===== config.mk =====
export PLATFORM = ihp-sg13g2
export DESIGN_NAME = wb_write_arbiter_flat
export DESIGN_NICKNAME = d
export VERILOG_FILES = /design/src/rtl/wb_write_arbiter_pkg.sv /design/src/rtl/wb_write_arbiter_if.sv /design/src/rtl/wb_fifo.sv /design/src/rtl/wb_write_arbiter.sv /design/src/flat_wrapper.sv
export SDC_FILE = /design/constraint.sdc
export NUM_CORES = 1
export LEC_CHECK = 0
export BUFFER_PORTS_ARGS = -buffer_cell sg13g2_buf_1
export CORE_MARGIN = 20
export CORE_UTILIZATION = 56
export DETAILED_ROUTE_END_ITERATION = 10
export GPL_TIMING_DRIVEN = 1
export PLACE_DENSITY_LB_ADDON = 0.3
export SYNTH_ARGS = -nofsm -noshare
export SYNTH_HDL_FRONTEND = slang
export SYNTH_SLANG_ARGS = --single-unit

===== constraint.sdc =====
create_clock -name CLK -period 1.6 [get_ports CLK]
set_clock_uncertainty 0.2 [all_clocks]
set_input_delay 0.16 -clock CLK [delete_from_list [all_inputs] [get_ports CLK]]
set_output_delay 0.16 -clock CLK [all_outputs]
set_load 0.005 [all_outputs]

===== src/rtl/wb_write_arbiter_pkg.sv =====
// Shared types for the register-file write-back arbiter: queued entry layout and
// the register-file geometry it is built around.
package wb_write_arbiter_pkg;

  localparam int unsigned AD_BIT   = 3;
  localparam int unsigned DATA_BIT = 8;

  localparam logic [AD_BIT-1:0] REG_ZERO = '0;

  typedef struct packed {
    logic                live;
    logic [AD_BIT-1:0]   ad;
    logic [DATA_BIT-1:0] d;
  } wb_entry_t;

endpackage


===== src/rtl/wb_write_arbiter_if.sv =====
// Bundle of pipeline, long-latency, hazard-query and register-file signals
// around the write-back arbiter.
interface wb_write_arbiter_if
  import wb_write_arbiter_pkg::*;
#(
  parameter int unsigned AD_bit   = AD_BIT,
  parameter int unsigned Data_bit = DATA_BIT
);

  logic                p_we;
  logic [AD_bit-1:0]   p_AD;
  logic [Data_bit-1:0] p_D;
  logic                m_valid;
  logic                m_ready;
  logic [AD_bit-1:0]   m_AD;
  logic [Data_bit-1:0] m_D;
  logic [AD_bit-1:0]   q_AD;
  logic                q_pending;
  logic                stall_req;
  logic                WE;
  logic [AD_bit-1:0]   w_AD;
  logic [Data_bit-1:0] w_D;

  modport slave (
    input  p_we, p_AD, p_D, m_valid, m_AD, m_D, q_AD,
    output m_ready, q_pending, stall_req, WE, w_AD, w_D
  );

  modport master (
    output p_we, p_AD, p_D, m_valid, m_AD, m_D, q_AD,
    input  m_ready, q_pending, stall_req, WE, w_AD, w_D
  );

endinterface


===== src/rtl/wb_fifo.sv =====
// Circular buffer of queued long-latency writes with kill-by-address (live bits
// cleared in place) and a live-entry address match for hazard queries.
module wb_fifo
  import wb_write_arbiter_pkg::*;
#(
  parameter int unsigned Depth = 2,
  localparam int unsigned PtrW = (Depth > 1) ? $clog2(Depth) : 1,
  localparam int unsigned CntW = $clog2(Depth + 1)
) (
  input  logic              i_clk,
  input  logic              i_rst_n,
  input  logic              i_push,
  input  wb_entry_t         i_push_entry,
  input  logic              i_pop,
  output wb_entry_t         o_head,
  output logic [CntW-1:0]   o_count,
  input  logic              i_kill,
  input  logic [AD_BIT-1:0] i_kill_ad,
  input  logic [AD_BIT-1:0] i_match_ad,
  output logic              o_match
);

  wb_entry_t       r_mem [Depth];
  logic [PtrW-1:0] r_head;
  logic [PtrW-1:0] r_tail;
  logic [CntW-1:0] r_count;

  always_ff @(posedge i_clk or negedge i_rst_n) begin
    if (!i_rst_n) begin
      for (int i = 0; i < Depth; i++) r_mem[i] <= '0;
      r_head  <= '0;
      r_tail  <= '0;
      r_count <= '0;
    end else begin
      for (int i = 0; i < Depth; i++) begin
        if (i_kill && (r_mem[i].ad == i_kill_ad)) r_mem[i].live <= 1'b0;
      end
      // Popped slots are marked dead so live alone implies occupancy.
      if (i_pop) begin
        r_mem[r_head].live <= 1'b0;
        r_head             <= r_head + PtrW'(1);
      end
      if (i_push) begin
        r_mem[r_tail] <= i_push_entry;
        r_tail        <= r_tail + PtrW'(1);
      end
      r_count <= r_count + CntW'(i_push) - CntW'(i_pop);
    end
  end

  assign o_head  = r_mem[r_head];
  assign o_count = r_count;

  always_comb begin
    o_match = 1'b0;
    for (int i = 0; i < Depth; i++) begin
      if (r_mem[i].live && (r_mem[i].ad == i_match_ad)) o_match = 1'b1;
    end
  end

endmodule


===== src/rtl/wb_write_arbiter.sv =====
// Register-file write-port arbiter: pipeline write-back wins, long-latency
// results drain from a small queue, with starvation-driven stall request.
module wb_write_arbiter
  import wb_write_arbiter_pkg::*;
#(
  parameter int unsigned Q_DEPTH    = 2,
  parameter int unsigned STARVE_MAX = 4
) (
  input logic               CLK,
  input logic               RST_n,
  wb_write_arbiter_if.slave bus
);

  localparam int unsigned CntW = $clog2(Q_DEPTH + 1);
  localparam int unsigned StW  = $clog2(STARVE_MAX + 1);

  logic                w_p_wr;
  logic                w_accept;
  logic                w_push;
  logic                w_pop;
  logic                w_match;
  logic [CntW-1:0]     w_count;
  wb_entry_t           w_head;
  wb_entry_t           w_push_entry;
  logic [StW-1:0]      r_starve;
  logic [StW-1:0]      w_starve_d;
  logic                r_stall;
  logic                r_we;
  logic [AD_BIT-1:0]   r_ad;
  logic [DATA_BIT-1:0] r_d;
  logic                w_we_d;
  logic [AD_BIT-1:0]   w_ad_d;
  logic [DATA_BIT-1:0] w_d_d;

  assign w_p_wr      = bus.p_we && (bus.p_AD != REG_ZERO);
  assign bus.m_ready = RST_n && (w_count < CntW'(Q_DEPTH));
  assign w_accept    = bus.m_valid && bus.m_ready;
  // A same-cycle long-latency result to the pipeline's target is already stale.
  assign w_push      = w_accept && (bus.m_AD != REG_ZERO) && !(w_p_wr && (bus.m_AD == bus.p_AD));
  assign w_pop       = !w_p_wr && (w_count != '0);
  assign w_push_entry = '{live: 1'b1, ad: bus.m_AD, d: bus.m_D};
  assign bus.q_pending = w_match && (bus.q_AD != REG_ZERO);

  wb_fifo #(
    .Depth (Q_DEPTH)
  ) u_fifo (
    .i_clk        (CLK),
    .i_rst_n      (RST_n),
    .i_push       (w_push),
    .i_push_entry (w_push_entry),
    .i_pop        (w_pop),
    .o_head       (w_head),
    .o_count      (w_count),
    .i_kill       (w_p_wr),
    .i_kill_ad    (bus.p_AD),
    .i_match_ad   (bus.q_AD),
    .o_match      (w_match)
  );

  always_comb begin
    w_we_d = 1'b0;
    w_ad_d = r_ad;
    w_d_d  = r_d;
    if (w_p_wr) begin
      w_we_d = 1'b1;
      w_ad_d = bus.p_AD;
      w_d_d  = bus.p_D;
    end else if (w_pop) begin
      w_we_d = w_head.live;
      w_ad_d = w_head.ad;
      w_d_d  = w_head.d;
    end
  end

  // With a non-empty queue, every cycle is either a pop or a blocked cycle.
  always_comb begin
    w_starve_d = r_starve;
    if (w_pop || (w_count == '0)) begin
      w_starve_d = '0;
    end else if (r_starve != StW'(STARVE_MAX)) begin
      w_starve_d = r_starve + StW'(1);
    end
  end

  always_ff @(posedge CLK or negedge RST_n) begin
    if (!RST_n) begin
      r_we     <= 1'b0;
      r_ad     <= '0;
      r_d      <= '0;
      r_starve <= '0;
      r_stall  <= 1'b0;
    end else begin
      r_we     <= w_we_d;
      r_ad     <= w_ad_d;
      r_d      <= w_d_d;
      r_starve <= w_starve_d;
      r_stall  <= (w_starve_d == StW'(STARVE_MAX));
    end
  end

  assign bus.WE        = r_we;
  assign bus.w_AD      = r_ad;
  assign bus.w_D       = r_d;
  assign bus.stall_req = r_stall;

endmodule

===== src/flat_wrapper.sv =====
// flat-port wrapper written by rule: the top's interface ports become plain ports
module wb_write_arbiter_flat import wb_write_arbiter_pkg::*;
#(
  parameter int unsigned Q_DEPTH    = 2,
  parameter int unsigned STARVE_MAX = 4
)
  (CLK, RST_n, bus_p_we, bus_p_AD, bus_p_D, bus_m_valid, bus_m_AD, bus_m_D, bus_q_AD, bus_m_ready, bus_q_pending, bus_stall_req, bus_WE, bus_w_AD, bus_w_D);
  wb_write_arbiter_if bus_i ();
  input logic CLK;
  input logic RST_n;
  input wire logic [$bits(bus_i.p_we)-1:0] bus_p_we;
  input wire logic [$bits(bus_i.p_AD)-1:0] bus_p_AD;
  input wire logic [$bits(bus_i.p_D)-1:0] bus_p_D;
  input wire logic [$bits(bus_i.m_valid)-1:0] bus_m_valid;
  input wire logic [$bits(bus_i.m_AD)-1:0] bus_m_AD;
  input wire logic [$bits(bus_i.m_D)-1:0] bus_m_D;
  input wire logic [$bits(bus_i.q_AD)-1:0] bus_q_AD;
  output wire logic [$bits(bus_i.m_ready)-1:0] bus_m_ready;
  output wire logic [$bits(bus_i.q_pending)-1:0] bus_q_pending;
  output wire logic [$bits(bus_i.stall_req)-1:0] bus_stall_req;
  output wire logic [$bits(bus_i.WE)-1:0] bus_WE;
  output wire logic [$bits(bus_i.w_AD)-1:0] bus_w_AD;
  output wire logic [$bits(bus_i.w_D)-1:0] bus_w_D;
  assign bus_i.p_we = bus_p_we;
  assign bus_i.p_AD = bus_p_AD;
  assign bus_i.p_D = bus_p_D;
  assign bus_i.m_valid = bus_m_valid;
  assign bus_i.m_AD = bus_m_AD;
  assign bus_i.m_D = bus_m_D;
  assign bus_i.q_AD = bus_q_AD;
  assign bus_m_ready = bus_i.m_ready;
  assign bus_q_pending = bus_i.q_pending;
  assign bus_stall_req = bus_i.stall_req;
  assign bus_WE = bus_i.WE;
  assign bus_w_AD = bus_i.w_AD;
  assign bus_w_D = bus_i.w_D;
  wb_write_arbiter #(.Q_DEPTH(Q_DEPTH), .STARVE_MAX(STARVE_MAX)) u_core (.CLK(CLK), .RST_n(RST_n), .bus(bus_i));
endmodule

==> summary.md, run 1 <==
| Metric | Value |
|---|---|
| Synthesized net count | `252` |
| Later-pin clock latency in the skew report | `230 ps` |
| Fin Hold WS | `23.2 ps` |
| Worst r2r dst | `u_core.u_fifo.r_mem[21]` |
| Synth area leaders | `dfrbpq_1 (52%), mux2_1 (9.7%), o21ai_1 (5.7%)` |
| Power share of the combinational group | `24.2%` |
| Worst Path Max Fanout | `8` |
| # clock sinks | `44` |
| Reg-to-reg slack, setup | `290 ps` |
| Number of well taps | `0` |
| Mux share of post-synthesis cell area | `10.7%` |
| Simple-gate share of the synthesized area | `15.6%` |
| Top-level I/O count | `44` |
| Gr ovfl total | `0` |
| Critical path cell sequence | `dlygate4sd3_1, buf_1, xnor2_1, nand3_1, buf_1, o21ai_1, buf_2, mux2_1` |
| Cell taking the most area after synthesis | `dfrbpq_1` |
| Hold violation count in the final report | `0` |
| Synth top area share | `52.4%` |
| Vias/cell | `6.00` |
| Internal power | `2.79 mW` |
| Initial cell density of the core | `60.7%` |
| Worst slew pin tran | `222 ps` |
| Bufs on Longest Clock Path | `2` |
| Final worst path period need | `1560 ps` |
| Core outline area | `0.00678 mm²` |
| Pins Over Slew Limit | `0` |
| Worst Hold End | `u_core.u_fifo.r_mem[21]` |
| Post-route ant nets | `0` |
| Hold Path Depth | `2` |
| Number of global-route vias before repair | `1,950` |
| Hold path startpoint | `bus_m_AD[1]` |
| Max incr delay on CP | `350 ps` |
| Final setup fails | `0` |
| Switching pwr | `0.848 mW` |
| Initial antenna violation count | `0` |
| Sequential area share after synthesis | `52.4%` |
| Most frequent cells in the layout | `buf_1 (65), dfrbpq_1 (44), o21ai_1 (26), mux2_1 (22), dlygate4sd3_1 (21)` |
| CTS buffer count | `9` |
| Rel. slew slack | `91.1%` |
| Die area | `0.0158 mm²` |
| Final Cell Area | `0.00501 mm²` |
| Post-route DRC violation count | `0` |
| Max cap viols | `0` |
| Leakage Power | `140 nW` |
| Vias | `1,897` |
| Max-fanout violation count | `0` |
| First-pass GRT wire length | `12,200 µm` |
| H-tree levels | `3` |
| Final WS setup | `43.6 ps` |
| Slowest-stage cell, CP | `dlygate4sd3_1` |
| I/O Buffers | `43` |
| DRT Wirelength | `7860 µm` |
| Hold WC Path Type | `in2reg` |
| RSZ-0062 raised after global routing | `false` |
| Mapped cell area | `0.00412 mm²` |
| Avg Cell Area, Syn | `18.5 µm²` |
| Chip Width | `126 µm` |
| CTS root buf | `buf_4` |
| Clk pin slew, worst setup/hold paths | `40 ps` |
| Largest net degree at the start of global routing | `9` |
| Pre-Repair DR Iteration Count | `4` |
| Design Power | `3.63 mW` |
| Setup CP Type | `in2reg` |
| Dpl cell area | `0.00450 mm²` |
| Clock network power share | `12.4%` |
| Routed length per placed instance | `24.9 µm` |
| Compound-cell area share of the yosys netlist | `11.9%` |
| Peak VDD IR | `5.55 mV` |
| Cells after Synth | `223` |
| R2r startpoint | `u_core.u_fifo.o_count[1]` |
| R2R cell count | `5` |
| Synth Register Bits | `44` |
| HPWL Detailed | `6050 µm` |
| Achievable Freq | `0.642 GHz` |
| P&R area growth vs syn | `21.8%` |
| Largest family of logic cells by synthesized area | `simple AND/OR/NAND/NOR gates` |
| Warnings from Yosys | `1` |
| Most used cell, CP | `buf_1` |
| Fin crit share | `97.3%` |
| Library cells used by synthesis | `29` |
| Total track usage | `6.99%` |
| Core Rows | `21` |
| CTS tree | `done` |
| DR iter-0 viols | `92` |
| Placer congestion estimate | `0.512` |
| Setup tns final | `0 ps` |
| ANT cells | `0` |
| Switching share of power | `23.3%` |
| Nets | `343` |
| Status | `complete, no violations` |
| Worst Setup End Kind | `flip-flop` |
| Post-synthesis xor/xnor area fraction | `5.29%` |
| Die height | `126 µm` |
| Reg power frac | `63.4%` |
| Setup WS pre-CTS | `65.3 ps` |
| Share of layout cells above drive strength 1 | `6.01%` |
| Worst Path Required | `1510 ps` |
| Critical path arrival | `1470 ps` |
| Fillcell total | `321` |
| Commonest non-fill, non-tap cell in the layout | `buf_1` |
| Post-synth top flop | `dfrbpq_1` |
| Critical Path Source Type | `input port` |
| Power Density | `725 mW/mm²` |
[cells by family after synthesis]
group	count (synthesis)
simple gates	71
compound gates	49
flops	44
mux	24
buf+inv	20
xor+xnor	15
[metrics by stage]
stage	instances	utilization, %
finish	316	73.9
CTS	314	73.6
detailed placement	280	66.3
floorplan	223	-
global route	316	73.9
global placement	280	66.3
[synthesized netlist by cell type (2+ instances only)]
cell,count
nor2b_1,9
a21oi_1,11
nand2_1,16
a21o_1,4
a221oi_1,5
buf_2,3
nand3b_1,3
buf_8,2
a22oi_1,3
buf_1,7
and3_1,2
nor4_1,2
inv_1,8
and2_1,5
nor2_1,8
nand3_1,4
nor3_1,11
o21ai_1,26
mux2_2,2
nand4_1,5
dfrbpq_1,44
mux2_1,22
nand2b_1,2
xnor2_1,9
xor2_1,6
[final cells by class]
type	count	area [µm²]	area share [%]
Sequential cell	44	2160	43.0
Multi-Input combinational cell	159	1790	35.8
Clock buffer	9	131	2.61
Inverter	8	43.5	0.869
Timing Repair Buffer	92	869	17.3
Clock inverter	4	21.8	0.434
[sequential cells by signal (all words and copies together) (netlist names)]
signal / cells
u_core.bus.WE: 1
u_core.bus.stall_req: 1
u_core.bus.w_AD: 3
u_core.bus.w_D: 8
u_core.r_starve: 3
u_core.u_fifo.o_count: 2
u_core.u_fifo.r_head: 1
u_core.u_fifo.r_mem: 24
u_core.u_fifo.r_tail: 1
[what timing repair did]
action | CTS | global route
hold buffers | 21 | 0
endpoints found under the hold margin | 28 | 0
setup buffers | 0 | 2
resized for setup | 0 | 2
endpoints found under the setup margin | 0 | 11
[worst max-delay path, delay by kind of cell]
family | cells | cell delay, ps
buf+inv | 4 | 760
compound gates | 1 | 100
mux | 1 | 200
simple gates | 1 | 120
xor+xnor | 1 | 120
[routing by layer]
layer | vias up | share of wire, % | GRT usage (%) | wire [µm]
Metal1 | 1012 | - | - | -
Metal2 | 832 | 55 | 18.8 | 4300
Metal3 | 53 | 42 | 10.3 | 3290
Metal4 | 0 | 3.5 | 0 | 273
Metal5 | - | 0 | 0 | 0
[power by group through the flow]
stage	clock network, mW	registers [mW]	logic, mW
6_report	0.450	2.30	0.881
2_1_floorplan	0	2.24	0.632
5_1_grt	0.507	2.34	0.970
3_5_place_dp	0	2.33	0.840
4_1_cts	0.462	2.31	0.879
3_3_place_gp	0	2.32	0.810
[how the worst max path moves through the flow]
stage | from | to | slack, ps | depth (start not counted)
floorplan | bus_p_AD[0] | u_core.u_fifo.r_mem[20] | 330 | 5
global placement | bus_p_AD[0] | u_core.u_fifo.r_mem[2] | 150 | 6
detailed placement | bus_p_AD[0] | u_core.u_fifo.r_mem[2] | 70 | 6
CTS | bus_m_AD[0] | u_core.u_fifo.r_mem[2] | 60 | 7
global route | bus_m_AD[0] | u_core.u_fifo.r_mem[21] | 4 | 8
finish | bus_m_AD[0] | u_core.u_fifo.r_mem[21] | 40 | 8
(Power assumes the default switching activity.)
==> run 2, diff against run 1 <==
--- a/config.mk
+++ b/config.mk
@@ -11,6 +11,7 @@
 export DETAILED_ROUTE_END_ITERATION = 10
 export GPL_TIMING_DRIVEN = 1
 export PLACE_DENSITY_LB_ADDON = 0.3
+export SETUP_SLACK_MARGIN = 0.3
 export SYNTH_ARGS = -nofsm -noshare
 export SYNTH_HDL_FRONTEND = slang
 export SYNTH_SLANG_ARGS = --single-unit
==> summary.md, run 2 (same netlist as run 1, synthesis figures left out) <==
| Metric | Value |
|---|---|
| CTS buffer count | `9` |
| Worst Path Max Fanout | `2` |
| Pins Over Slew Limit | `0` |
| Critical path arrival | `990 ps` |
| Pre-Repair DR Iteration Count | `4` |
| RSZ-0062 raised after global routing | `true` |
| CTS root buf | `buf_4` |
| ANT cells | `0` |
| Initial cell density of the core | `60.7%` |
| DR iter-0 viols | `70` |
| I/O Buffers | `43` |
| Setup CP Type | `reg2out` |
| Gr ovfl total | `0` |
| Worst slew pin tran | `297 ps` |
| Critical path cell sequence | `xor2_1, or4_1, a21o_1, a22oi_1, buf_1` |
| H-tree levels | `3` |
| DRT Wirelength | `7960 µm` |
| Metal4 wire length | `271 µm` |
| Core outline area | `0.00678 mm²` |
| Post-route DRC violation count | `0` |
| Bufs on Longest Clock Path | `2` |
| Worst Setup End Kind | `output pin` |
| Wl on Metal2 | `4360 µm` |
| Top-level I/O count | `44` |
| Largest net degree at the start of global routing | `9` |
| Reg-to-reg slack, setup | `380 ps` |
| Placer congestion estimate | `0.512` |
| Status | `complete, no violations` |
| Design Power | `3.67 mW` |
| Fillcell total | `309` |
| Max-fanout violation count | `0` |
| Die area | `0.0158 mm²` |
| Hold WC Path Type | `in2reg` |
| Later-pin clock latency in the skew report | `230 ps` |
| Achievable Freq | `0.739 GHz` |
| Die height | `126 µm` |
| CTS tree | `done` |
| Share of layout cells above drive strength 1 | `9.40%` |
| Core Rows | `21` |
| Vias/cell | `6.09` |
| Number of flip-flops in the largest register | `24` |
| First-pass GRT wire length | `12,400 µm` |
| Post-route ant nets | `0` |
| Placed cells | `280` |
| Peak VDD IR | `12.1 mV` |
| Largest Register | `u_core.u_fifo.r_mem` |
| HPWL Detailed | `6050 µm` |
| Final worst path period need | `1350 ps` |
| Finished Layout Cells | `319` |
| Chip Width | `126 µm` |
| Final setup fails | `0` |
| Total track usage | `7.09%` |
| Number of well taps | `0` |
| Worst Path Required | `1240 ps` |
| Power Density | `722 mW/mm²` |
| Initial antenna violation count | `0` |
| Multi-input gate area | `0.00181 mm²` |
| Leakage Power | `138 nW` |
| # clock sinks | `44` |
| Setup tns final | `0 ps` |
| Dpl cell area | `0.00450 mm²` |
| Max incr delay on CP | `200 ps` |
| Crit path buffers/inverters | `1` |
| Final Cell Area | `0.00509 mm²` |
| Most frequent cells in the layout | `buf_1 (62), dfrbpq_1 (41), o21ai_1 (26), mux2_1 (22), dlygate4sd3_1 (22)` |
| DR WL Metal3 | `3330 µm` |
| Hold violation count in the final report | `0` |
| Number of global-route vias before repair | `1,958` |
| Max cap viols | `0` |
| Critical Path Source Type | `flip-flop` |
| Fin crit share | `84.5%` |
| Vias | `1,942` |
| Clk pin slew, worst setup/hold paths | `40 ps` |
| Routed length per placed instance | `24.9 µm` |
| Slowest-stage cell, CP | `dfrbpq_2` |
| Rel. slew slack | `88.1%` |
| Commonest non-fill, non-tap cell in the layout | `buf_1` |
| Nets | `346` |
| P&R area growth vs syn | `23.6%` |
| Register area | `0.00216 mm²` |
| Worst path top cell family by delay | `flip-flops` |
==> run 2: cell types whose count changed in the layout (fill, tap and decap cells not counted), moves of 2 or more <==
cell / previous run / this run
buf_1: 65 / 62
buf_2: 6 / 9
buf_4: 9 / 11
dfrbpq_1: 44 / 41
dfrbpq_2: 0 / 3
nor3_1: 11 / 9
nor3_2: 0 / 2
==> run 2: layer usage <==
| layer | up-vias | track usage [%] | part of all wire (%) |
|---|---|---|---|
| Metal1 | 1018 | - | - |
| Metal2 | 876 | 19.2 | 55 |
| Metal3 | 48 | 10.3 | 42 |
| Metal4 | 0 | 0 | 3.4 |
| Metal5 | - | 0 | 0 |
==> run 2: worst paths after layout <==
kind / cells past startpoint / from / to
max in group asynchronous: 4 / RST_n / u_core.u_fifo.r_mem[21]
min in group asynchronous: 2 / RST_n / u_core.u_fifo.o_count[1]
max reg2reg: 6 / u_core.u_fifo.o_count[1] / u_core.u_fifo.o_count[0]
min: 4 / bus_m_valid / u_core.u_fifo.r_mem[9]
max: 5 / u_core.u_fifo.r_mem[9] / bus_q_pending
min reg2reg: 2 / u_core.u_fifo.r_mem[1] / u_core.bus.w_D[1]
==> run 2: tightest hold or removal path, stage by stage <==
cell and delay, ps:
buf_1 70, nand4_1 50, a21oi_1 40, a21o_1 80
==> run 2: final cells by class <==
class                           count  share of cell area [%]
Inverter                            8                   0.856
Sequential cell                    44                    42.5
Timing Repair Buffer               95                    18.1
Multi-Input combinational cell    159                    35.6
Clock buffer                        9                    2.57
Clock inverter                      4                   0.428
==> run 2: what timing repair did <==
item                                    4_1_cts  5_1_grt
resized for setup                             4        9
setup buffers                                 3        1
endpoints found under the hold margin        28        1
hold buffers                                 21        1
pin swaps                                     2        0
endpoints found under the setup margin       13       29
==> run 2: where the power goes <==
part,internal (mW),switching [mW],total [mW]
clock network,0.214,0.236,0.450
logic,0.512,0.400,0.912
registers,2.08,0.225,2.31
total,2.81,0.861,3.67
==> run 2: per-stage QoR <==
stage / utilization (%) / setup WS (ps) / hold slack (ps)
after detailed placement: 66.3 / 65.3 / 77.1
after floorplan: - / 330 / 55.6
after global routing: 75.0 / 175 / 6.47
after global placement: 66.3 / 150 / 74.5
final: 75.0 / 247 / 6.66
after CTS: 74.2 / 244 / 0.841
==> run 3, diff against run 2 <==
--- a/config.mk
+++ b/config.mk
@@ -5,9 +5,10 @@
 export SDC_FILE = /design/constraint.sdc
 export NUM_CORES = 1
 export LEC_CHECK = 0
+export ABC_AREA = 1
 export BUFFER_PORTS_ARGS = -buffer_cell sg13g2_buf_1
 export CORE_MARGIN = 20
-export CORE_UTILIZATION = 56
+export CORE_UTILIZATION = 55
 export DETAILED_ROUTE_END_ITERATION = 10
 export GPL_TIMING_DRIVEN = 1
 export PLACE_DENSITY_LB_ADDON = 0.3
==> constraint.sdc (replaced) <==
create_clock -name CLK -period 1.4 [get_ports CLK]
set_clock_uncertainty 0.2 [all_clocks]
set_input_delay 0.14 -clock CLK [delete_from_list [all_inputs] [get_ports CLK]]
set_output_delay 0.14 -clock CLK [all_outputs]
set_load 0.005 [all_outputs]
==> summary.md, run 3 <==
| Metric | Value |
|---|---|
| Avg Cell Area, Syn | `16.1 µm²` |
| Design Power | `4.67 mW` |
| Fillcell total | `240` |
| Die area | `0.0155 mm²` |
| Dpl cell area | `0.00440 mm²` |
| Crit path buffers/inverters | `3` |
| Achievable Freq | `0.759 GHz` |
| CTS root buf | `buf_4` |
| Max cap viols | `0` |
| I/O Buffers | `43` |
| Number of well taps | `0` |
| Top-level I/O count | `44` |
| P&R area growth vs syn | `37.7%` |
| Clk pin slew, worst setup/hold paths | `50 ps` |
| Cell taking the most area after synthesis | `dfrbpq_1` |
| Post-route ant nets | `0` |
| # clock sinks | `44` |
| Share of layout cells above drive strength 1 | `25.8%` |
| Chip Width | `125 µm` |
| Count leader, synth | `nand2_1` |
| Worst r2r dst | `u_core.u_fifo.r_mem[9]` |
| DR WL Metal3 | `3480 µm` |
| Nets | `383` |
| Max incr delay on CP | `190 ps` |
| Placed cells | `306` |
| DRT Wirelength | `8800 µm` |
| Finished Layout Cells | `356` |
| CTS tree | `done` |
| Final WS setup | `81.8 ps` |
| Die height | `125 µm` |
| Final worst path period need | `1320 ps` |
| Wl on Metal2 | `4570 µm` |
| Later-pin clock latency in the skew report | `230 ps` |
| Synth top area share | `54.8%` |
| ANT cells | `0` |
| Pins Over Slew Limit | `0` |
| Core outline area | `0.00667 mm²` |
| Post-route DRC violation count | `0` |
| Most frequent cells in the layout | `buf_1 (73), nand2_2 (45), dfrbpq_1 (37), nand2_1 (32), nand4_1 (22)` |
| Status | `complete, no violations` |
| Core Rows | `21` |
| Worst Path Max Fanout | `7` |
| HPWL Detailed | `5880 µm` |
| RSZ-0062 raised after global routing | `true` |
| Rel. slew slack | `91.1%` |
| Final setup fails | `0` |
| Largest Register | `u_core.u_fifo.r_mem` |
| Mapped cell area | `0.00393 mm²` |
| Worst slew pin tran | `224 ps` |
| Hold violation count in the final report | `0` |
| Routed length per placed instance | `24.7 µm` |
| Max-fanout violation count | `0` |
| Setup WS pre-CTS | `52.7 ps` |
| Slowest-stage cell, CP | `dfrbpq_2` |
| Post-synth top flop | `dfrbpq_1` |
| Critical Path Source Type | `flip-flop` |
| Vias | `2,166` |
| Number of global-route vias before repair | `2,038` |
| Initial cell density of the core | `59.0%` |
| Metal4 wire length | `742 µm` |
| R2r startpoint | `u_core.u_fifo.o_count[1]` |
| First-pass GRT wire length | `12,700 µm` |
| Pre-Repair DR Iteration Count | `5` |
| Number of flip-flops in the largest register | `24` |
| Warnings from Yosys | `1` |
| Total track usage | `7.34%` |
| Worst Setup End Kind | `flip-flop` |
| Register area | `0.00217 mm²` |
| Final Cell Area | `0.00541 mm²` |
| Placer congestion estimate | `0.495` |
| Worst path top cell family by delay | `simple AND/OR/NAND/NOR gates` |
| DR iter-0 viols | `148` |
| Critical path arrival | `1240 ps` |
| Initial antenna violation count | `0` |
| Vias/cell | `6.08` |
| Simple-gate share of the synthesized area | `28.6%` |
| Bufs on Longest Clock Path | `2` |
| Largest net degree at the start of global routing | `9` |
| Synthesized net count | `273` |
| Largest family of logic cells by synthesized area | `simple AND/OR/NAND/NOR gates` |
| Peak VDD IR | `8.52 mV` |
| Reg-to-reg slack, setup | `80 ps` |
| Power Density | `863 mW/mm²` |
| Mux share of post-synthesis cell area | `0.462%` |
| Multi-input gate area | `0.00182 mm²` |
| H-tree levels | `3` |
| Most used cell, CP | `nand2_2` |
| Cells after Synth | `244` |
| Most frequent cells after synthesis | `nand2_1 (77), dfrbpq_1 (44), nand4_1 (22)` |
| Synth Register Bits | `44` |
| Hold WC Path Type | `in2async` |
| Fin Hold WS | `17.7 ps` |
| Gr ovfl total | `0` |
| Setup CP Type | `reg2reg` |
| Critical path cell sequence | `nand2b_2, nor3_2, buf_8, buf_1, nand3_1, buf_4, nand2_2, nand2_2` |
| CTS buffer count | `9` |
| Post-synthesis xor/xnor area fraction | `6.65%` |
| Sequential area share after synthesis | `54.8%` |
| Commonest non-fill, non-tap cell in the layout | `buf_1` |
| Worst Path Required | `1320 ps` |
| Setup tns final | `0 ps` |
| R2R cell count | `8` |
| Leakage Power | `127 nW` |
| Synth area leaders | `dfrbpq_1 (55%), nand2_1 (14%), nand4_1 (6.1%)` |
| Compound-cell area share of the yosys netlist | `5.34%` |
| Fin crit share | `94.2%` |
| Post-layout util | `81.2%` |
| Highest routed layer | `Metal5` |
| Library cells used by synthesis | `20` |
==> run 3: changes by cell type after synthesis, moves of 10 or more <==
cell | before | now
nand2_1 | 16 | 77
mux2_1 | 22 | 1
nand4_1 | 5 | 22
o21ai_1 | 26 | 9
nand3_1 | 4 | 16
a21oi_1 | 11 | 1
==> run 3: area by class of cell <==
class / instances / share of cell area [%]
multi-input combinational: 176 / 33.7
timing repair buffer: 112 / 22.3
clock buffer: 9 / 2.41
clock inverter: 4 / 0.402
sequential: 44 / 40.1
inverter: 11 / 1.17
==> run 3: worst max-delay path by stage <==
stage | from | endpoint | slack, ps | cells past startpoint
after global placement | bus_p_we | u_core.u_fifo.r_mem[4] | 80 | 8
after detailed placement | bus_p_we | u_core.bus.w_D[4] | 50 | 8
final | u_core.u_fifo.o_count[1] | u_core.u_fifo.r_mem[9] | 80 | 8
after floorplan | u_core.u_fifo.o_count[1] | u_core.u_fifo.r_mem[22] | 270 | 6
after CTS | u_core.u_fifo.r_mem[8] | bus_q_pending | 170 | 5
after global routing | u_core.u_fifo.o_count[1] | u_core.u_fifo.r_mem[3] | 20 | 8
==> run 3: layer usage <==
layer / up-vias / track usage [%]
Metal1: 1083 / -
Metal2: 956 / 19.6
Metal3: 125 / 10.7
Metal4: 2 / 0.181
Metal5: - / 0
==> run 3: power breakdown <==
group / internal [mW] / total [mW] / switching, mW
clock network: 0.244 / 0.512 / 0.268
logic: 0.683 / 1.39 / 0.711
registers: 2.48 / 2.76 / 0.284
total: 3.41 / 4.67 / 1.26
==> run 3: cell families (layout without fill, tap and decap cells) <==
logic type | Yosys count | in the layout
AO/OA/AOI/OAI | 21 | 21
XOR/XNOR | 18 | 18
buffers and inverters | 24 | 136
flip-flops | 44 | 44
multiplexers | 1 | 1
AND/OR/NAND/NOR | 136 | 136
==> run 3: timing repair <==
action                                  4_1_cts  5_1_grt
pin swaps                                    10       10
cloned                                        0        0
endpoints found under the setup margin       37       41
gates resized for setup                      41       53
setup buffers                                 8       10
hold buffers                                 19        0
endpoints found under the hold margin        30        0
